--- src/rtl/train_speed_ramp.sv ---
// -----------------------------------------------------------------------------
// train_speed_ramp
//   Ramps a train's current speed toward a requested speed one step per
//   RAMP_TICKS clocks, and turns the current speed into a 15-slot PWM enable.
//   An emergency stop drops the speed and the enable to zero at once. The
//   block leaves the stop state only after the operator has set the request
//   back to zero.
//
// Ports
//   clk        in   clock, all logic on the rising edge
//   rst        in   synchronous active-high reset, overrides estop
//   speed_req  in   [3:0] target speed 0..15
//   estop      in   level-sensitive emergency stop
//   en         out  registered PWM enable for the output stage
//   cur_speed  out  [3:0] current ramped speed
//   state      out  [2:0] IDLE=0 ACCEL=1 CRUISE=2 DECEL=3 ESTOP=4
//   at_speed   out  cur_speed==speed_req and not in ESTOP (combinational)
// -----------------------------------------------------------------------------
module train_speed_ramp #(
   parameter int unsigned RAMP_TICKS = 1000,  // 2..65535
   parameter int unsigned PWM_DIV    = 100    // 1..65535
) (
   input  logic       clk,
   input  logic       rst,
   input  logic [3:0] speed_req,
   input  logic       estop,
   output logic       en,
   output logic [3:0] cur_speed,
   output logic [2:0] state,
   output logic       at_speed
);

   localparam int unsigned RW = $clog2(RAMP_TICKS);
   localparam int unsigned SW = (PWM_DIV > 1) ? $clog2(PWM_DIV) : 1;

   typedef enum logic [2:0] {
      IDLE   = 3'd0,
      ACCEL  = 3'd1,
      CRUISE = 3'd2,
      DECEL  = 3'd3,
      ESTOP  = 3'd4
   } state_e;

   state_e        state_q, state_d;
   logic [3:0]    cur_q, cur_d;
   logic          en_q, en_d;
   logic [RW-1:0] ramp_cnt_q, ramp_cnt_d;
   logic [SW-1:0] slot_cnt_q, slot_cnt_d;
   logic [3:0]    pwm_cnt_q, pwm_cnt_d;
   logic          ramp_tick, slot_wrap;

   // Free-running timebases: ramp tick and PWM slot counters.
   always_comb begin
      ramp_tick  = (ramp_cnt_q == RW'(RAMP_TICKS - 1));
      ramp_cnt_d = ramp_tick ? '0 : ramp_cnt_q + RW'(1);
      slot_wrap  = (slot_cnt_q == SW'(PWM_DIV - 1));
      slot_cnt_d = slot_wrap ? '0 : slot_cnt_q + SW'(1);
      pwm_cnt_d  = pwm_cnt_q;
      if (slot_wrap) begin
         pwm_cnt_d = (pwm_cnt_q == 4'd14) ? 4'd0 : pwm_cnt_q + 4'd1;
      end
   end

   // Speed ramp and state decision.
   always_comb begin
      state_d = state_q;
      cur_d   = cur_q;
      // Pre-edge pwm/speed comparison gives k high slots out of 15.
      en_d    = (pwm_cnt_q < cur_q);

      if (estop) begin
         // Stop wins over any ramp tick or request change this cycle.
         state_d = ESTOP;
         cur_d   = 4'd0;
         en_d    = 1'b0;
      end else if (state_q == ESTOP) begin
         // Only a zero request re-arms the train, so it cannot lurch away.
         cur_d   = 4'd0;
         en_d    = 1'b0;
         state_d = (speed_req == 4'd0) ? IDLE : ESTOP;
      end else begin
         // The direction guards keep the speed from overshooting a request
         // that moved past cur_speed in the same cycle, and from wrapping.
         if (ramp_tick && (state_q == ACCEL) && (cur_q < speed_req)) begin
            cur_d = cur_q + 4'd1;
         end else if (ramp_tick && (state_q == DECEL) && (cur_q > speed_req)) begin
            cur_d = cur_q - 4'd1;
         end
         // Decide on the post-update speed so the state never lags a step.
         if (cur_d < speed_req) begin
            state_d = ACCEL;
         end else if (cur_d > speed_req) begin
            state_d = DECEL;
         end else if (cur_d == 4'd0) begin
            state_d = IDLE;
         end else begin
            state_d = CRUISE;
         end
      end
   end

   always_ff @(posedge clk) begin
      if (rst) begin
         state_q    <= IDLE;
         cur_q      <= 4'd0;
         en_q       <= 1'b0;
         ramp_cnt_q <= '0;
         slot_cnt_q <= '0;
         pwm_cnt_q  <= 4'd0;
      end else begin
         state_q    <= state_d;
         cur_q      <= cur_d;
         en_q       <= en_d;
         ramp_cnt_q <= ramp_cnt_d;
         slot_cnt_q <= slot_cnt_d;
         pwm_cnt_q  <= pwm_cnt_d;
      end
   end

   assign en        = en_q;
   assign cur_speed = cur_q;
   assign state     = state_q;
   assign at_speed  = (cur_q == speed_req) && (state_q != ESTOP);

endmodule

--- config.mk ---
export PLATFORM = ihp-sg13g2
export DESIGN_NAME = train_speed_ramp
export DESIGN_NICKNAME = d
export VERILOG_FILES = /design/src/rtl/train_speed_ramp.sv
export SDC_FILE = /design/constraint.sdc
export NUM_CORES = 1
export LEC_CHECK = 0
export ABC_AREA = 1
export BUFFER_PORTS_ARGS = -buffer_cell sg13g2_buf_2
export CORE_MARGIN = 24
export CORE_UTILIZATION = 41
export CTS_CLUSTER_SIZE = 7
export DETAILED_ROUTE_END_ITERATION = 12
export HOLD_SLACK_MARGIN = 0.12
export MAX_ROUTING_LAYER = Metal4
export PLACE_DENSITY_LB_ADDON = 0.05
export SLEW_MARGIN = 20
export SYNTH_ARGS = -nofsm -noshare
export SYNTH_HDL_FRONTEND = slang
export SYNTH_SLANG_ARGS = --single-unit
export TNS_END_PERCENT = 10
--- constraint.sdc ---
create_clock -name clk -period 1.7 [get_ports clk]
set_input_delay 0.085 -clock clk [delete_from_list [all_inputs] [get_ports clk]]
set_output_delay 0.085 -clock clk [all_outputs]
set_load 0.1 [all_outputs]
* Word level (Yosys, flattened, before mapping)
Cells that the tools add are included.
** Storage, ports and cells
- Word-level logic and storage cells :: 47
- Register bits after elaboration :: 29
- Output and inout port bits :: 9
- Input bits :: 7
** Operators by class
- Magnitude comparators :: 5
- Add/subtract/negate cells :: 5
- Eq/ne operators :: 8
- Reduce and logical (&&, ||, !) cells :: 11
- Mux-type cells :: 11
** Operators with widths (number)
- $mux W4 :: 5
- $lt A4 B4 Y1 :: 3
- $add A10 B1 Y10 const B :: 1
- $eq A10 B10 Y1 const B :: 1
- $mux W3 :: 3
- $add A4 B1 Y4 const B :: 2
- $gt A4 B4 Y1 :: 2
- $logic_not A4 Y1 :: 2
- $add A7 B1 Y7 const B :: 1
- $eq A7 B7 Y1 const B :: 1
- $mux W2 :: 3
- $reduce_or A2 Y1 :: 3
- $logic_and A1 B1 Y1 :: 5
- $eq A4 B4 Y1 :: 1
- $eq A4 B4 Y1 const B :: 1
- $sub A4 B1 Y4 const B :: 1
- $eq A3 B1 Y1 const B :: 1
- $eq A3 B2 Y1 const B :: 1
- $eq A3 B3 Y1 const B :: 1
- $ne A3 B3 Y1 const B :: 1
- $reduce_or A3 Y1 :: 1

* Longest topological paths before layout
Gate-level depths: netlist (run 1).
- Word-level depth :: 13
- Mapped depth :: 16
- Depth with buffers taken out :: 16

* Least setup slack after synthesis (run 1)
OpenSTA, ideal clock, no wires.
- Kind :: flip-flop to flip-flop
- Start point :: register cur_q[0], in the netlist cur_speed[0]
- End point :: register state_q[1], in the netlist state[1]
- Library setup time :: 0.123 ns
- Path buffers :: 0
- Period minus slack after synthesis :: 1.727 ns
- Slack :: -0.027 ns
- Stages on the path, launching flop included :: 14
- Data required time :: 1.577 ns
- Arrival time :: 1.604 ns
- Cells stage by stage :: dfrbpq_1 inv_1 nand2_1 nand3_1 nor2_2 nor2_2 nor2b_1 nand4_1 nand2_2 nand3_1 nand2_1 nand2_1 a21oi_1 a21oi_1
** On the way
- Longest elaborated chain between the ends :: 11
- Elaborated cells on any way between the ends :: 17
- Classes of those cells :: 2 x add/sub; 4 x order compare; 8 x mux; 3 x reduce/logical
** RTL lines
- from (decl) :: RTL line 45 : logic [3:0] cur_q, cur_d;
- from (signal assigned) :: RTL line 112 : cur_q <= cur_d;
- $gt A4 B4 Y1 :: RTL line 86 : end else if (ramp_tick && (state_q == DECEL) && (cur_q > speed_req)) begin
- $logic_and A1 B1 Y1 :: RTL line 86
- $mux W4 :: RTL line 86
- $mux W4 (*) :: RTL line 84 : if (ramp_tick && (state_q == ACCEL) && (cur_q < speed_req)) begin
- $mux W4 (*) :: RTL line 76 : end else if (state_q == ESTOP) begin
- $mux W4 (*) :: RTL line 71 : if (estop) begin
- branches (longest 3 deep; another with $gt A4 B4 Y1)
- $mux W2 (*) :: RTL line 90 : if (cur_d < speed_req) begin
- $mux W3 (*) :: RTL line 76
- to (signal assigned) :: RTL line 111 : state_q <= state_d;
- to (decl) :: RTL line 44 : state_e state_q, state_d;
Mark *: on every way between the ends. The select of a mux whose other input is x is not followed.
A chain may end at the register's enable or synchronous reset.

* Worst setup path after layout (run 1)
- Start point :: register cur_q[3], in the netlist cur_speed[3]
- End point :: register state_q[0], in the netlist state[0]
** On the way
- Longest elaborated chain between the ends :: 10
- Elaborated cells on any way between the ends :: 15
- Classes of those cells :: 2 x add/sub; 4 x order compare; 7 x mux; 2 x reduce/logical
** RTL lines
- $gt A4 B4 Y1 :: RTL line 86
- $logic_and A1 B1 Y1 :: RTL line 86
- $mux W4 :: RTL line 86
- $mux W4 (*) :: RTL line 84
- $mux W4 (*) :: RTL line 76
- $mux W4 (*) :: RTL line 71
- $gt A4 B4 Y1 :: RTL line 92 : end else if (cur_d > speed_req) begin
- $mux W2 :: RTL line 92
- $mux W2 (*) :: RTL line 90
- $mux W3 (*) :: RTL line 76
Every way passes the cells marked *; elsewhere a longest branch is shown, timed or not. The select of a mux whose other input is x is not followed.

==> impl_metrics.env, run 1 <==
export IMPL_seqPwrFrac_pct=66.5
export IMPL_status="finished clean"
export IMPL_io_pins=16
export IMPL_whs_path_depth=4
export IMPL_ys_top_cells_by_area="dfrbpq_1 (47%), nor2_1 (9.5%), nand2_1 (7.9%)"
export IMPL_syn_inst=227
export IMPL_crit_type="reg -> reg"
export IMPL_synth_most_common_cell="nor2_1"
export IMPL_avgSynthCellArea_um2=13.4
export IMPL_clk_pin_slew_ps=40
export IMPL_tightest_slew_ps=224
export IMPL_post_dp_cell_area_um2=3390
export IMPL_die_h_um=134
export IMPL_drt_iter0_markers=79
export IMPL_cts_tree="done"
export IMPL_leakage_nw=226
export IMPL_die_area_um2=18000
export IMPL_synth_cell_types=24
export IMPL_routedWlPerCell_um=17.4
export IMPL_drv_fanout=0
export IMPL_ant_nets=0
export IMPL_syn2layout_area_growth_pct=20.4
export IMPL_finClkSkew_ps=7.36
export IMPL_grt_max_degree=9
export IMPL_hp_class="in -> reg"
export IMPL_relSlewSlack_pct=91.1
export IMPL_p_int_mw=1.18
export IMPL_drt_pass1_iterations=4
export IMPL_start_kind="flip-flop"
export IMPL_maxCapViolCount=0
export IMPL_place_gp_congestion=0.610
export IMPL_vias=1466
export IMPL_reg2reg_setup_slack_ps=170
export IMPL_clk_path_buf_depth=2
export IMPL_switching_share_pct=16.3
export IMPL_worstPathMaxFanout=6
export IMPL_p_clk_share_pct=28.5
export IMPL_clock_latency_ps=220
export IMPL_clock_sinks=29
export IMPL_p_per_area_nw_per_um2=386
export IMPL_ys_warn_count=1
export IMPL_worst_ep_required_time_ps=1790
export IMPL_endpoint_kind="flip-flop"
export IMPL_power_frac_comb_pct=5.0
export IMPL_drive_gt1_share_pct=14.5
export IMPL_finalSetupTns_ps=0
export IMPL_timing_hold_ws_ps=150
export IMPL_final_setup_viol_count=0
export IMPL_grt_pass1_wl_um=8470
export IMPL_synthesis_area_um2=3040
export IMPL_ys_seq_elements=29
export IMPL_power_switching_mw=0.230
export IMPL_n_fill_cell=447
export IMPL_finalNetCount=298
export IMPL_drt_wl_total_um=5140
export IMPL_die_w_um=134
export IMPL_core_area_um2=7150
export IMPL_rows=22
export IMPL_first_global_vias=1539
export IMPL_finalWorstSetupSlack_ps=175
export IMPL_synth_commonest_cells="nor2_1 (40), inv_1 (37), nand2_1 (33), dfrbpq_1 (29), nor3_1 (23)"
export IMPL_reg2reg_depth=14
export IMPL_taps=0
export IMPL_hpwlAfterDp_um=4140
export IMPL_finish_instance_area_um2=3670
export IMPL_grtUsageTotal_pct=5.96
export IMPL_arrival_ps=1620
export IMPL_clock_fmax_ghz=0.656
export IMPL_drc=0
export IMPL_io_buffers=15
export IMPL_synth_flop_cell="dfrbpq_1"
export IMPL_period_needed_ps=1530
export IMPL_hold_violations=0
export IMPL_initial_core_util_pct=42.6
export IMPL_yosysSeqAreaShare_pct=46.7
export IMPL_root_buffer="buf_4"
export IMPL_vdd_drop_max_mv=3.64
export IMPL_fin_crit_sh_pct=89.7
export IMPL_gr_total_overflow=0
export IMPL_cts_made_buffers=9
export IMPL_antenna_found_initial=0
export IMPL_htreeDepth=3
export IMPL_vias_per_cell=4.95
export IMPL_place_ws_ps=146
export IMPL_yosys_area_top_type_share_pct=46.7
export IMPL_slew_viol_final=0
export IMPL_yosysTopAreaCell="dfrbpq_1"
export IMPL_n_antenna_cell=0
export IMPL_p_total_mw=1.41
==> placed cells by master (no fill, tap or decap) <==
cell type / synthesis / routed
inv_1: 37 / 40
nor2_1: 40 / 39
nand2_1: 33 / 31
tiehi: 1 / 29
dfrbpq_1: 29 / 27
nor3_1: 23 / 22
nand3_1: 15 / 15
buf_2: 0 / 15
buf_1: 0 / 12
a21oi_1: 11 / 11
nand2_2: 8 / 10
buf_4: 0 / 9
xnor2_1: 5 / 5
nor2_2: 3 / 4
nor2b_1: 4 / 4
nand4_1: 3 / 3
dlygate4sd3_1: 0 / 3
o21ai_1: 2 / 2
nand3b_1: 2 / 2
xor2_1: 2 / 2
nor4_1: 2 / 2
dfrbpq_2: 0 / 2
nor2b_2: 1 / 1
or3_1: 1 / 1
nor3_2: 0 / 1
inv_2: 1 / 1
a22oi_1: 1 / 1
nand2b_1: 1 / 1
and2_1: 1 / 1
==> metal layers <==
| layer | global-route usage (%) | wire length, um | up-vias |
|---|---|---|---|
| Metal2 | 9.96 | 2630 | 591 |
| Metal1 | - | - | 847 |
| Metal4 | 0 | 127 | 0 |
| Metal5 | - | 0 | - |
| Metal3 | 7.47 | 2380 | 28 |
==> power groups by stage <==
stage | logic (mW) | clock network (mW) | registers, mW
after floorplan | 0.0381 | 0 | 0.960
after global placement | 0.0653 | 0 | 0.951
after detailed placement | 0.0657 | 0 | 0.951
after CTS | 0.0704 | 0.419 | 0.940
after global routing | 0.0799 | 0.456 | 0.940
final | 0.0706 | 0.404 | 0.940
==> logic make-up after synthesis <==
logic type | synth area share, %
AO/OA/AOI/OAI | 4.23
XOR/XNOR | 3.34
buffers and inverters | 7.63
flip-flops | 46.7
other | 0.238
AND/OR/NAND/NOR | 37.9
==> sequential cells by signal (all words and copies together), names as in the netlist <==
name / flops
ramp_cnt_q: 10
pwm_cnt_q: 4
cur_speed: 4
state: 3
en: 1
slot_cnt_q: 7
==> critical path, cell delays in order (launching register included) <==
cell      delay [ps]
dfrbpq_1         230
inv_1            120
nand2_1           70
a21oi_1           90
nand2_1           70
nor2_2            90
nand2_2           90
nor2_2            90
nand2_2           70
nand2_2           60
nand3_1          120
nand3_1           70
nand2_1           80
and2_1            90
a21oi_1           60
==> cell type report <==
class                      count  area (um2)  area share [%]
timing repair buffer          26         243            6.63
sequential                    29        1420            38.9
tie                           29         210            5.74
clock buffer                  13         160            4.36
clock inverter                 3        16.3           0.446
multi-input combinational    158        1400            38.3
inverter                      38         209            5.69
==> path summary, 6_finish.rpt <==
check,startpoint,to
max reg2reg,cur_speed[3],state[0]
max,cur_speed[3],state[0]
min reg2reg,slot_cnt_q[0],slot_cnt_q[0]
min,speed_req[0],state[0]
==> per-stage QoR <==
| step | std cells | utilization [%] |
|---|---|---|
| detailed placement | 272 | 47.4 |
| CTS | 291 | 50.5 |
| global placement | 272 | 47.4 |
| floorplan | 255 | - |
| global route | 296 | 51.3 |
| finish | 296 | 51.3 |
==> timing repair <==
action,4_1_cts,5_1_grt
setup buffers,0,5
hold buffers,3,0
gates resized for setup,0,4
setup endpoints to repair,0,2
hold endpoints to repair,4,0
Note: power is estimated with default switching activity, not from simulation.
==> run 2: changes to the inputs <==
--- a/config.mk
+++ b/config.mk
@@ -6,11 +6,11 @@
 export NUM_CORES = 1
 export LEC_CHECK = 0
 export ABC_AREA = 1
-export BUFFER_PORTS_ARGS = -buffer_cell sg13g2_buf_2
 export CORE_MARGIN = 24
 export CORE_UTILIZATION = 41
 export CTS_CLUSTER_SIZE = 7
 export DETAILED_ROUTE_END_ITERATION = 12
+export DONT_BUFFER_PORTS = 1
 export HOLD_SLACK_MARGIN = 0.12
 export MAX_ROUTING_LAYER = Metal4
 export PLACE_DENSITY_LB_ADDON = 0.05
==> run 2 against run 1 <==
  * Power shrank 0.34%
  * Non-clock buffer count down 7
  * Via count is 1.4% lower
  * Global-route usage about the same
  * Fmax is 2.0% lower
  * Worst setup slack worse by 31 ps
  * Clock power hardly changed
  * Largest cell class unchanged
==> impl_metrics.env, run 2 (synthesis gave the netlist of run 1 again) <==
export IMPL_status="finished clean"
export IMPL_slowest_delay_ps=230
export IMPL_drv_fanout=0
export IMPL_crit_top_cell="nand2_1"
export IMPL_n_antenna_cell=0
export IMPL_leakage_nw=232
export IMPL_tightest_slew_ps=478
export IMPL_clock_fmax_ghz=0.643
export IMPL_clk_path_buf_depth=2
export IMPL_reg2reg_depth=14
export IMPL_gr_total_overflow=0
export IMPL_finClkSkew_ps=6.91
export IMPL_cts_made_buffers=9
export IMPL_die_h_um=134
export IMPL_rows=22
export IMPL_worst_ep_required_time_ps=1800
export IMPL_clk_pin_slew_ps=40
export IMPL_relSlewSlack_pct=80.9
export IMPL_routedWlPerCell_um=17.7
export IMPL_n_fill_cell=441
export IMPL_finalNetCount=291
export IMPL_drt_pass1_iterations=4
export IMPL_vias_per_cell=5.00
export IMPL_drt_wl_total_um=5110
export IMPL_register_area_um2=1430
export IMPL_multi_input_area_um2=1390
export IMPL_whs_path_depth=5
export IMPL_die_area_um2=18000
export IMPL_post_place_cells=264
export IMPL_path_cells="inv_1 > nand2_1 > a21oi_1 > nand2_1 > nor2_2 > nand2_2 > nor2_2 > nand2_2 > nand2_2 > nand3_1 > nand2_1 > nand2_1 > a21oi_1 > a21oi_1"
export IMPL_root_buffer="buf_4"
export IMPL_rsz0062_at_grt="no"
export IMPL_io_pins=16
export IMPL_die_w_um=134
export IMPL_p_per_area_nw_per_um2=390
export IMPL_cts_tree="done"
export IMPL_slew_viol_final=0
export IMPL_cp_buffers_inverters=1
export IMPL_final_setup_viol_count=0
export IMPL_htreeDepth=3
export IMPL_grtUsageTotal_pct=5.96
export IMPL_grt_max_degree=9
export IMPL_arrival_ps=1660
export IMPL_vias=1446
export IMPL_antenna_found_initial=0
export IMPL_drt_iter0_markers=82
export IMPL_worstPathMaxFanout=6
export IMPL_vdd_drop_max_mv=3.54
export IMPL_period_needed_ps=1560
export IMPL_endpoint_kind="flip-flop"
export IMPL_timing_rr_start="cur_speed[3]"
export IMPL_ant_nets=0
export IMPL_fin_crit_sh_pct=91.5
export IMPL_hp_class="in -> reg"
export IMPL_place_gp_congestion=0.608
export IMPL_hp_start="speed_req[3]"
export IMPL_clock_latency_ps=220
export IMPL_hpwlAfterDp_um=3940
export IMPL_top_regs="ramp_cnt_q: 10 flops, slot_cnt_q: 7 flops"
export IMPL_syn2layout_area_growth_pct=18.7
export IMPL_layout_common_cells="inv_1 (40), nor2_1 (40), nand2_1 (33), tiehi (29), dfrbpq_1 (26)"
export IMPL_io_buffers=0
export IMPL_critPathSlowestCell="dfrbpq_1"
export IMPL_taps=0
export IMPL_clock_sinks=29
export IMPL_maxCapViolCount=0
export IMPL_r2r_end="state[1]"
export IMPL_core_area_um2=7150
export IMPL_stdcell_count=289
export IMPL_grt_pass1_wl_um=8320
export IMPL_finalSetupTns_ps=0
export IMPL_drc=0
export IMPL_first_global_vias=1497
export IMPL_whs_endpoint="state[1]"
export IMPL_hold_violations=0
export IMPL_largest_register_ff_count=10
export IMPL_top_register="ramp_cnt_q"
export IMPL_start_kind="flip-flop"
export IMPL_cp_top_family="simple AND/OR/NAND/NOR gates"
export IMPL_crit_type="reg -> reg"
export IMPL_reg2reg_setup_slack_ps=140
export IMPL_drive_gt1_share_pct=9.34
export IMPL_initial_core_util_pct=42.6
-- run 2: cell types whose count changed in the layout (fill, tap and decap cells not counted), moves of 2 or more --
cell and delta:
nand2_2 -2, buf_2 -14, nand2_1 +2, buf_1 +3
dlygate4sd3_1 +4
-- run 2: tightest hold or removal path, stage by stage --
cell and delay, ps:
inv_1 20, nand3_1 40, nand2_1 60, nand3_1 50
a21oi_1 70
-- run 2: worst max-delay path by stage --
| stage | startpoint | to | cells after the start |
|---|---|---|---|
| 6_report | cur_speed[3] | state[1] | 14 |
| 3_5_place_dp | ramp_cnt_q[0] | state[1] | 13 |
| 4_1_cts | ramp_cnt_q[7] | state[1] | 12 |
| 2_1_floorplan | cur_speed[2] | state[1] | 12 |
| 3_3_place_gp | cur_speed[2] | state[1] | 15 |
| 5_1_grt | cur_speed[3] | state[1] | 15 |
-- run 2: repair_timing --
| item | 4_1_cts | 5_1_grt |
|---|---|---|
| setup buffers | 0 | 2 |
| setup endpoints to repair | 0 | 2 |
| gates resized for setup | 0 | 2 |
| hold endpoints to repair | 16 | 0 |
| hold buffers | 7 | 0 |
-- run 2: area by class of cell --
cell class,instances,share of cell area [%]
tie cells,29,5.83
inverters,38,5.78
multi-input cells,158,38.4
clock buffers,13,4.42
clock inverters,3,0.452
flip-flops and latches,29,39.5
repair buffers,19,5.63
-- run 2: metal layers --
metal	track usage [%]	up-vias	wire, um
Metal5	-	-	0
Metal4	0	0	57
Metal3	7.43	13	2560
Metal2	9.98	602	2490
Metal1	-	831	-
-- run 2: per-stage QoR --
step                      hold WS (ps)  setup WS (ps)  utilization [%]  total power, mW  cell area [um2]
after floorplan                    138           25.6                -            0.998             3250
after global placement             150            155             46.2             1.01             3300
after detailed placement           148            156             46.2             1.01             3300
after CTS                          131            143             50.3             1.43             3590
after global routing               152           6.31             50.6             1.47             3610
final                              143            144             50.6             1.41             3610
-- run 2: where the power goes --
group / internal (mW) / switching [mW] / total (mW)
Clock: 0.225 / 0.177 / 0.402
Combinational: 0.0240 / 0.0437 / 0.0678
Sequential: 0.936 / 0.00434 / 0.940
==> run 3: changes to the inputs <==
--- a/config.mk
+++ b/config.mk
@@ -6,7 +6,7 @@
 export NUM_CORES = 1
 export LEC_CHECK = 0
 export ABC_AREA = 1
-export CORE_MARGIN = 24
+export CORE_MARGIN = 20
 export CORE_UTILIZATION = 41
 export CTS_CLUSTER_SIZE = 7
 export DETAILED_ROUTE_END_ITERATION = 12
==> run 3 against run 2 <==
  * Count of clock-buffer cells in the layout fell by 4
  * Sequential cell count did not move
  * Clock skew fell by 2.0 ps
  * Non-clock buffer count up 1
  * Clock power shrank 8.7%
  * Critical endpoint unchanged
  * Global-route usage is 0.72 points higher
  * Utilization fell by 0.33 points
  * Sequential power hardly changed
  * Critical path depth is 2 lower
==> impl_metrics.env, run 3 (synthesis gave the netlist of run 1 again) <==
export IMPL_status="finished clean"
export IMPL_reg2reg_depth=12
export IMPL_fin_crit_sh_pct=92.0
export IMPL_utilization_pct=50.2
export IMPL_largest_register_ff_count=10
export IMPL_n_antenna_cell=0
export IMPL_worstPathMaxFanout=6
export IMPL_cp_top_family="simple AND/OR/NAND/NOR gates"
export IMPL_crit_type="reg -> reg"
export IMPL_endpoint_kind="flip-flop"
export IMPL_hp_class="in -> reg"
export IMPL_clock_latency_ps=220
export IMPL_tightest_slew_ps=544
export IMPL_drc=0
export IMPL_wl_metal4_um=34
export IMPL_die_w_um=126
export IMPL_taps=0
export IMPL_core_area_um2=7150
export IMPL_dr_wl_metal3_um=2460
export IMPL_layout_common_cells="inv_1 (40), nor2_1 (40), nand2_1 (32), tiehi (29), dfrbpq_1 (27)"
export IMPL_hpwlAfterDp_um=3910
export IMPL_hold_violations=0
export IMPL_top_regs="ramp_cnt_q: 10 flops, slot_cnt_q: 7 flops"
export IMPL_leakage_nw=230
export IMPL_syn2layout_area_growth_pct=17.9
export IMPL_p_per_area_nw_per_um2=383
export IMPL_die_h_um=126
export IMPL_cts_made_buffers=9
export IMPL_p_int_mw=1.16
export IMPL_rows=22
export IMPL_antenna_found_initial=0
export IMPL_grt_max_degree=9
export IMPL_clk_path_buf_depth=2
export IMPL_whs_path_depth=4
export IMPL_path_cells="xnor2_1 > nand2_1 > nor2_2 > nor2_2 > nor2b_1 > nand4_1 > nand2_2 > nand3_1 > nand2_2 > nand4_1 > nand2_1 > a21oi_1"
export IMPL_drt_iter0_markers=44
export IMPL_r2r_end="state[1]"
export IMPL_worst_ep_required_time_ps=1810
export IMPL_finClkSkew_ps=4.90
export IMPL_cts_tree="done"
export IMPL_reg2reg_setup_slack_ps=140
export IMPL_slowest_delay_ps=260
export IMPL_finalSetupTns_ps=0
export IMPL_grtUsageTotal_pct=6.68
export IMPL_vias=1477
export IMPL_top_register="ramp_cnt_q"
export IMPL_n_fill_cell=452
export IMPL_place_gp_congestion=0.573
export IMPL_rsz0062_at_grt="no"
export IMPL_start_kind="flip-flop"
export IMPL_finalNetCount=292
export IMPL_p_clk_share_pct=26.7
export IMPL_slew_viol_final=0
export IMPL_timing_rr_start="cur_speed[2]"
export IMPL_seqPwrFrac_pct=68.4
export IMPL_root_buffer="buf_4"
export IMPL_wl_metal2_um=2540
export IMPL_die_area_um2=15900
export IMPL_routedWlPerCell_um=17.6
export IMPL_arrival_ps=1670
export IMPL_whs_endpoint="state[0]"
export IMPL_initial_core_util_pct=42.6
export IMPL_clock_fmax_ghz=0.639
export IMPL_io_pins=16
export IMPL_drt_pass1_iterations=5
export IMPL_maxCapViolCount=0
export IMPL_switching_share_pct=15.7
export IMPL_grt_pass1_wl_um=8230
export IMPL_io_buffers=0
export IMPL_vdd_drop_max_mv=2.89
export IMPL_cp_buffers_inverters=0
export IMPL_relSlewSlack_pct=78.3
export IMPL_final_setup_viol_count=0
export IMPL_htreeDepth=3
export IMPL_power_switching_mw=0.216
export IMPL_hp_start="speed_req[1]"
export IMPL_gr_total_overflow=0
export IMPL_period_needed_ps=1560
export IMPL_clk_pin_slew_ps=40
export IMPL_first_global_vias=1491
export IMPL_clock_sinks=29
export IMPL_power_frac_comb_pct=4.9
export IMPL_critPathSlowestCell="dfrbpq_1"
export IMPL_ant_nets=0
export IMPL_vias_per_cell=5.16
export IMPL_drv_fanout=0
export IMPL_drive_gt1_share_pct=9.09
export IMPL_drt_wl_total_um=5040
run 3: power by group through the flow:
stage / Sequential (mW) / Clock, mW / Combinational [mW]
CTS: 0.941 / 0.386 / 0.0671
global placement: 0.951 / 0 / 0.0538
floorplan: 0.960 / 0 / 0.0381
global route: 0.941 / 0.415 / 0.0749
detailed placement: 0.951 / 0 / 0.0536
finish: 0.941 / 0.367 / 0.0673
run 3: stage by stage:
| step | power, mW | setup WS [ps] | area [um2] | hold slack, ps | std cells |
|---|---|---|---|---|---|
| 2_1_floorplan | 0.998 | 25.6 | 3250 | 138 | 255 |
| 3_3_place_gp | 1.00 | 165 | 3320 | 148 | 266 |
| 3_5_place_dp | 1.00 | 182 | 3320 | 150 | 266 |
| 4_1_cts | 1.39 | 134 | 3580 | 170 | 285 |
| 5_1_grt | 1.43 | 4.92 | 3590 | 194 | 286 |
| 6_report | 1.38 | 136 | 3590 | 190 | 286 |
run 3: final cells by class:
type	count	area (um2)	share of cell area (%)
clock buffers	9	131	3.64
clock inverters	3	16.3	0.455
inverters	38	209	5.81
multi-input cells	158	1390	38.7
flip-flops and latches	29	1420	39.7
tie cells	29	210	5.86
repair buffers	20	210	5.86
run 3: per-layer routing:
metal / track usage (%) / share of wire (%)
Metal2: 11.2 / 51
Metal3: 8.31 / 49
Metal5: - / 0
Metal4: 0 / 0.68
run 3: worst max path at each step:
| stage | slack [ps] | depth (start not counted) | endpoint | from |
|---|---|---|---|---|
| floorplan | 30 | 12 | state[1] | cur_speed[2] |
| global placement | 160 | 12 | state[1] | ramp_cnt_q[1] |
| detailed placement | 180 | 12 | state[1] | cur_speed[2] |
| CTS | 130 | 12 | state[1] | cur_speed[2] |
| global route | 5 | 13 | state[1] | ramp_cnt_q[0] |
| finish | 140 | 12 | state[1] | cur_speed[2] |
run 3: worst register-to-register path: cells and delay by family (launching register included):
family | cells | stage delay (ps)
xor+xnor | 1 | 140
simple gates | 10 | 1010
flops | 1 | 260
compound gates | 1 | 30
run 3: repair_timing:
action                                  CTS  global route
setup buffers                             0             1
hold endpoints to repair                 19             0
resized for setup                         0             1
endpoints found under the setup margin    0             1
hold buffers                              7             0
